`src/rtl/wallace_mac_acc.sv`:
```
// wallace_mac_acc
// ----------------------------------------------------------------------------
// Accumulate stage that sits behind the 4x4 Wallace tree multiplier. It takes
// one unsigned 8-bit product per input handshake, sums N_TERMS of them into
// one dot-product result, and keeps that result in a single registered output
// buffer. The buffer applies backpressure to the product source.
//
// Ports
//   clk        rising-edge clock
//   rst_n      asynchronous active-low reset
//   clr        synchronous abort of the partial accumulation
//   in_valid   product beat valid
//   in_ready   stage can accept a product this cycle (combinational)
//   in_prod    unsigned product p[7:0] from the multiplier
//   out_valid  result held in the output register
//   out_ready  consumer accepts the result
//   out_sum    accumulated result, clipped to 2^ACC_W-1
//   out_sat    result was clipped to the maximum value
//
// Handshake: a transfer happens on a rising edge where valid && ready are both
// high. A source holding valid keeps its data stable until that edge. The
// sink's ready may depend combinationally on its own state and on the
// consumer's out_ready. out_valid is registered. Once raised, it stays high
// with stable data until out_ready is seen.
//
// State view: IDLE  = (cnt == 0 && !out_valid)
//             ACCUM = (cnt != 0)
//             HOLD  = (out_valid && !out_ready)
// ----------------------------------------------------------------------------
module wallace_mac_acc #(
  parameter int ACC_W   = 16,
  parameter int N_TERMS = 4
) (
  input  logic             clk,
  input  logic             rst_n,
  input  logic             clr,
  input  logic             in_valid,
  output logic             in_ready,
  input  logic [7:0]       in_prod,
  output logic             out_valid,
  input  logic             out_ready,
  output logic [ACC_W-1:0] out_sum,
  output logic             out_sat
);

  localparam int CNT_W = $clog2(N_TERMS);

  logic [ACC_W-1:0] acc_q, acc_d;
  logic [CNT_W-1:0] cnt_q, cnt_d;
  logic             sat_acc_q, sat_acc_d;
  logic             out_valid_q, out_valid_d;
  logic [ACC_W-1:0] out_sum_q, out_sum_d;
  logic             out_sat_q, out_sat_d;

  logic             hold;
  logic             acc_fire;
  logic             last_beat;
  logic [ACC_W:0]   nxt;
  logic [ACC_W-1:0] clip;
  logic             sat_nxt;

  always_comb begin
    // A pending result with no taker blocks new beats. A draining result
    // does not, so a beat can be accepted in the same cycle the result leaves.
    hold      = out_valid_q && !out_ready;
    in_ready  = !hold && !clr;
    acc_fire  = in_valid && in_ready;
    last_beat = (cnt_q == CNT_W'(N_TERMS - 1));

    // One extra bit holds the carry. acc is at most 2^ACC_W-1 and a product
    // is at most 255, so the top bit is set exactly when the sum overflows.
    nxt = {1'b0, acc_q} + {{(ACC_W - 7){1'b0}}, in_prod};
    if (nxt[ACC_W]) begin
      clip    = '1;
      sat_nxt = 1'b1;
    end else begin
      clip    = nxt[ACC_W-1:0];
      sat_nxt = sat_acc_q;
    end

    acc_d       = acc_q;
    cnt_d       = cnt_q;
    sat_acc_d   = sat_acc_q;
    out_valid_d = out_valid_q;
    out_sum_d   = out_sum_q;
    out_sat_d   = out_sat_q;

    // The drain is applied first. A final beat in the same cycle then
    // re-asserts out_valid with the new result, which replaces the old one
    // with no bubble.
    if (out_valid_q && out_ready) begin
      out_valid_d = 1'b0;
    end

    if (clr) begin
      acc_d     = '0;
      cnt_d     = '0;
      sat_acc_d = 1'b0;
    end else if (acc_fire) begin
      if (last_beat) begin
        out_sum_d   = clip;
        out_sat_d   = sat_nxt;
        out_valid_d = 1'b1;
        acc_d       = '0;
        cnt_d       = '0;
        sat_acc_d   = 1'b0;
      end else begin
        acc_d     = clip;
        sat_acc_d = sat_nxt;
        cnt_d     = cnt_q + CNT_W'(1);
      end
    end
  end

  always_ff @(posedge clk or negedge rst_n) begin
    if (!rst_n) begin
      acc_q       <= '0;
      cnt_q       <= '0;
      sat_acc_q   <= 1'b0;
      out_valid_q <= 1'b0;
      out_sum_q   <= '0;
      out_sat_q   <= 1'b0;
    end else begin
      acc_q       <= acc_d;
      cnt_q       <= cnt_d;
      sat_acc_q   <= sat_acc_d;
      out_valid_q <= out_valid_d;
      out_sum_q   <= out_sum_d;
      out_sat_q   <= out_sat_d;
    end
  end

  assign out_valid = out_valid_q;
  assign out_sum   = out_sum_q;
  assign out_sat   = out_sat_q;

endmodule

```
`config.mk`:
```
export PLATFORM = ihp-sg13g2
export DESIGN_NAME = wallace_mac_acc
export DESIGN_NICKNAME = d
export VERILOG_FILES = /design/src/rtl/wallace_mac_acc.sv
export SDC_FILE = /design/constraint.sdc
export NUM_CORES = 1
export LEC_CHECK = 0
export BUFFER_PORTS_ARGS = -buffer_cell sg13g2_buf_4
export CAP_MARGIN = 20
export CORE_MARGIN = 35
export CORE_UTILIZATION = 53
export CTS_CLUSTER_SIZE = 8
export DETAILED_ROUTE_END_ITERATION = 7
export GPL_ROUTABILITY_DRIVEN = 0
export HOLD_SLACK_MARGIN = 0.02
export PLACE_DENSITY = 0.78
export RECOVER_POWER = 100
export SLEW_MARGIN = 20
export SYNTH_ARGS = -nofsm -noshare
export SYNTH_HDL_FRONTEND = slang
export SYNTH_SLANG_ARGS = --single-unit
```
`constraint.sdc`:
```
create_clock -name clk -period 1.25 [get_ports clk]
set_input_delay 0.125 -clock clk [delete_from_list [all_inputs] [get_ports clk]]
set_output_delay 0.125 -clock clk [all_outputs]
set_load 0.01 [all_outputs]
```
==> qor.yml <==
status:
  status: "finished with violations"
  violations: "setup timing"
timing:
  rsz0062_at_grt: "true"
  worst_slack_ps: -129
  slew_headroom: 0.880
  tightest_slew_ps: 301
  drv_fanout: 0
  finalCriticalPeriod_ps: 1380
  drv_slew: 0
  timing.fmax_ghz: 0.725
  period_share: 1.10
  fin_worst_skew_ps: 6.93
  hold_viol_final: 0
  setup_viol: 30
critical_path:
  timing.critical_path.required_ps: 1350
  cp_top_family: "simple AND/OR/NAND/NOR gates"
  critPathBufInv: 3
  critPathMaxFanout: 5
  crit_arrival_ps: 1480
  startpoint_type: "flip-flop"
  cp_slowest_stage_delay_ps: 200
  worstPathCellList: "a22oi_1 -> nor4_2 -> nand2b_1 -> a221oi_1 -> buf_2 -> buf_8 -> nor3_2 -> buf_1 -> nand2_2 -> o21ai_1"
  crit_type: "flip-flop to flip-flop"
  cpMaxStageDelayCell: "dfrbpq_2"
  cp-end-kind: "flip-flop"
floorplanning:
  rows: 22
  start_util: 0.570
  tap_cells: 0
  fp.dieW_um: 159
  num_io_pins: 32
  die-area_um2: 25400
  die_h_um: 159
  core_area_um2: 7420
synthesis:
  synth_common_cells: "37 x dfrbpq_1, 36 x o21ai_1, 30 x nand2_1"
  synth-seq-cells: 37
  ys_top_cells_by_area: "dfrbpq_1 43%, o21ai_1 7.7%, nand2_1 5.1%"
  ys.flop_type: "dfrbpq_1"
  syn_nets: 297
  ys_warn_count: 1
  yosysTopAreaCellShare: 0.428
  synth_area_um2: 4230
  seq_area_frac_synth: 0.428
  syn_avg_cell_area_um2: 14.9
  synthMostInstantiatedCell: "dfrbpq_1"
  yosysUniqueCellTypes: 33
  netlist_instances: 284
  post-synth-top-area-cell: "dfrbpq_1"
layout:
  fillCellCount: 343
  multi_input_area_um2: 2250
  fin_area_um2: 5450
  instances_no_fill: 408
  area_delta_synth_final_pct: 28.7
  drive_gt1_frac: 0.186
  seqCellArea_um2: 1820
  nNetsFinal: 416
  diodes: 0
  final_util: 0.734
power_and_ir_drop:
  peakVddDrop_v: 0.00583
  powerDensity_nw_per_um2: 559
  power_leakage_nw: 158
clocking:
  root_buffer: "buf_4"
  cts_hold_buf: 0
  cts_tree: "done"
  cts.sinks: 37
  numCtsBuffers: 9
  clkTransAtPathRegs_ps: 50
  cts.htree.levels: 3
  clk_latency_ps: 220
  clockBufferDepth: 2
route:
  totalWireLength_um: 9830
  drt_iter0_markers: 125
  wl_metal4_um: 512
  remaining_drc_errors: 0
  wl_metal2_um: 5120
  vias_per_cell: 6.13
  drt_pre_antenna_iters: 4
  ant_nets: 0
  wl_metal3_um: 4190
  vias: 2499
  wl_per_cell_um: 24.1
global_route:
  grt_max_degree: 9
  grt_antenna_before_repair: 0
  grt.total_usage: 0.0497
  grt_pass1_vias: 2399
  grt_pass1_wl_um: 15000
  gr-total-overflow: 0
flow_run:
  cap_violations: 0
placement:
  dp_hpwl_um: 7170
  io_buffers: 31
  dpl_cell_area_um2: 5050
  dp_cells: 372
worst_hold_path:
  hp-class: "input pin to flip-flop"
final cells by class:
cell class	count	area share
multi-input cells	212	0.414
flip-flops and latches	37	0.335
repair buffers	121	0.197
clock buffers	13	0.0293
inverters	22	0.0220
clock inverters	3	0.00300
registers in the layout, summed over array words and instances (netlist names):
register   flops
acc_q         16
cnt_q          2
out_sat        1
out_sum       16
out_valid      1
sat_acc_q      1
layer usage:
| metal | share of wire | vias up | GRT usage |
|---|---|---|---|
| Metal3 | 0.43 | 107 | 0.0782 |
| Metal5 | 0 | - | 0 |
| Metal4 | 0.052 | 0 | 0 |
| Metal2 | 0.52 | 1144 | 0.126 |
| Metal1 | - | 1248 | - |
stage by stage:
| stage | setup WS (ps) | TNS, ps | total power [mW] | hold slack (ps) |
|---|---|---|---|---|
| 2_1_floorplan | 3.42 | 0 | 2.15 | 181 |
| 3_3_place_gp | -152 | -2480 | 2.39 | 270 |
| 3_5_place_dp | -161 | -3770 | 2.41 | 276 |
| 4_1_cts | -63.6 | -484 | 3.08 | 37.7 |
| 5_1_grt | -205 | -3710 | 3.18 | 28.3 |
| 6_report | -129 | -1530 | 3.05 | 45.8 |
cells in the final DEF (no fill, tap or decap), drive strengths merged, types with 4 or more instances in the layout:
cell    count
xnor2      13
nand3b      4
nand3       5
a21oi      24
and2        7
nand4       4
nand2b      5
a22oi       8
nor2b       5
or2         4
nand2      30
nor2       23
mux2        4
xor2        4
nor4        6
inv        25
o21ai      36
dfrbpq     37
a21o       10
buf       134
nor3       11
cells by family after synthesis:
group,count (synthesis),synth area share
XOR/XNOR,17,0.0583
buffers and inverters,35,0.0712
flip-flops,37,0.428
AO/OA/AOI/OAI,80,0.187
multiplexers,4,0.0171
AND/OR/NAND/NOR,111,0.238
where the power goes:
group	switching (mW)	internal, mW	total, mW
Combinational	0.356	0.322	0.677
Clock	0.285	0.307	0.592
Sequential	0.0450	1.73	1.78
Total	0.686	2.36	3.05
worst register-to-register path, delay by kind of cell (launching register included):
family / cells / stage delay, ps
buf+inv: 3 / 350
compound gates: 3 / 250
simple gates: 4 / 460
flops: 1 / 200
final timing paths:
check / cells past startpoint / to / start / slack, ps
setup / recovery: 10 / acc_q[15] / acc_q[1] / -130
hold / removal: 2 / cnt_q[1] / clr / 50
setup reg to reg: 10 / acc_q[15] / acc_q[1] / -130
hold reg to reg: 2 / out_sum[11] / out_sum[11] / 290
max in group asynchronous: 2 / acc_q[6] / rst_n / 720
min in group asynchronous: 1 / acc_q[1] / rst_n / 210
what timing repair did:
item | in CTS | in global routing
setup endpoints to repair | 34 | 34
resized for setup | 24 | 13
pin swaps | 26 | 28
setup buffers | 17 | 6
Power figures use the tool's default switching activity.
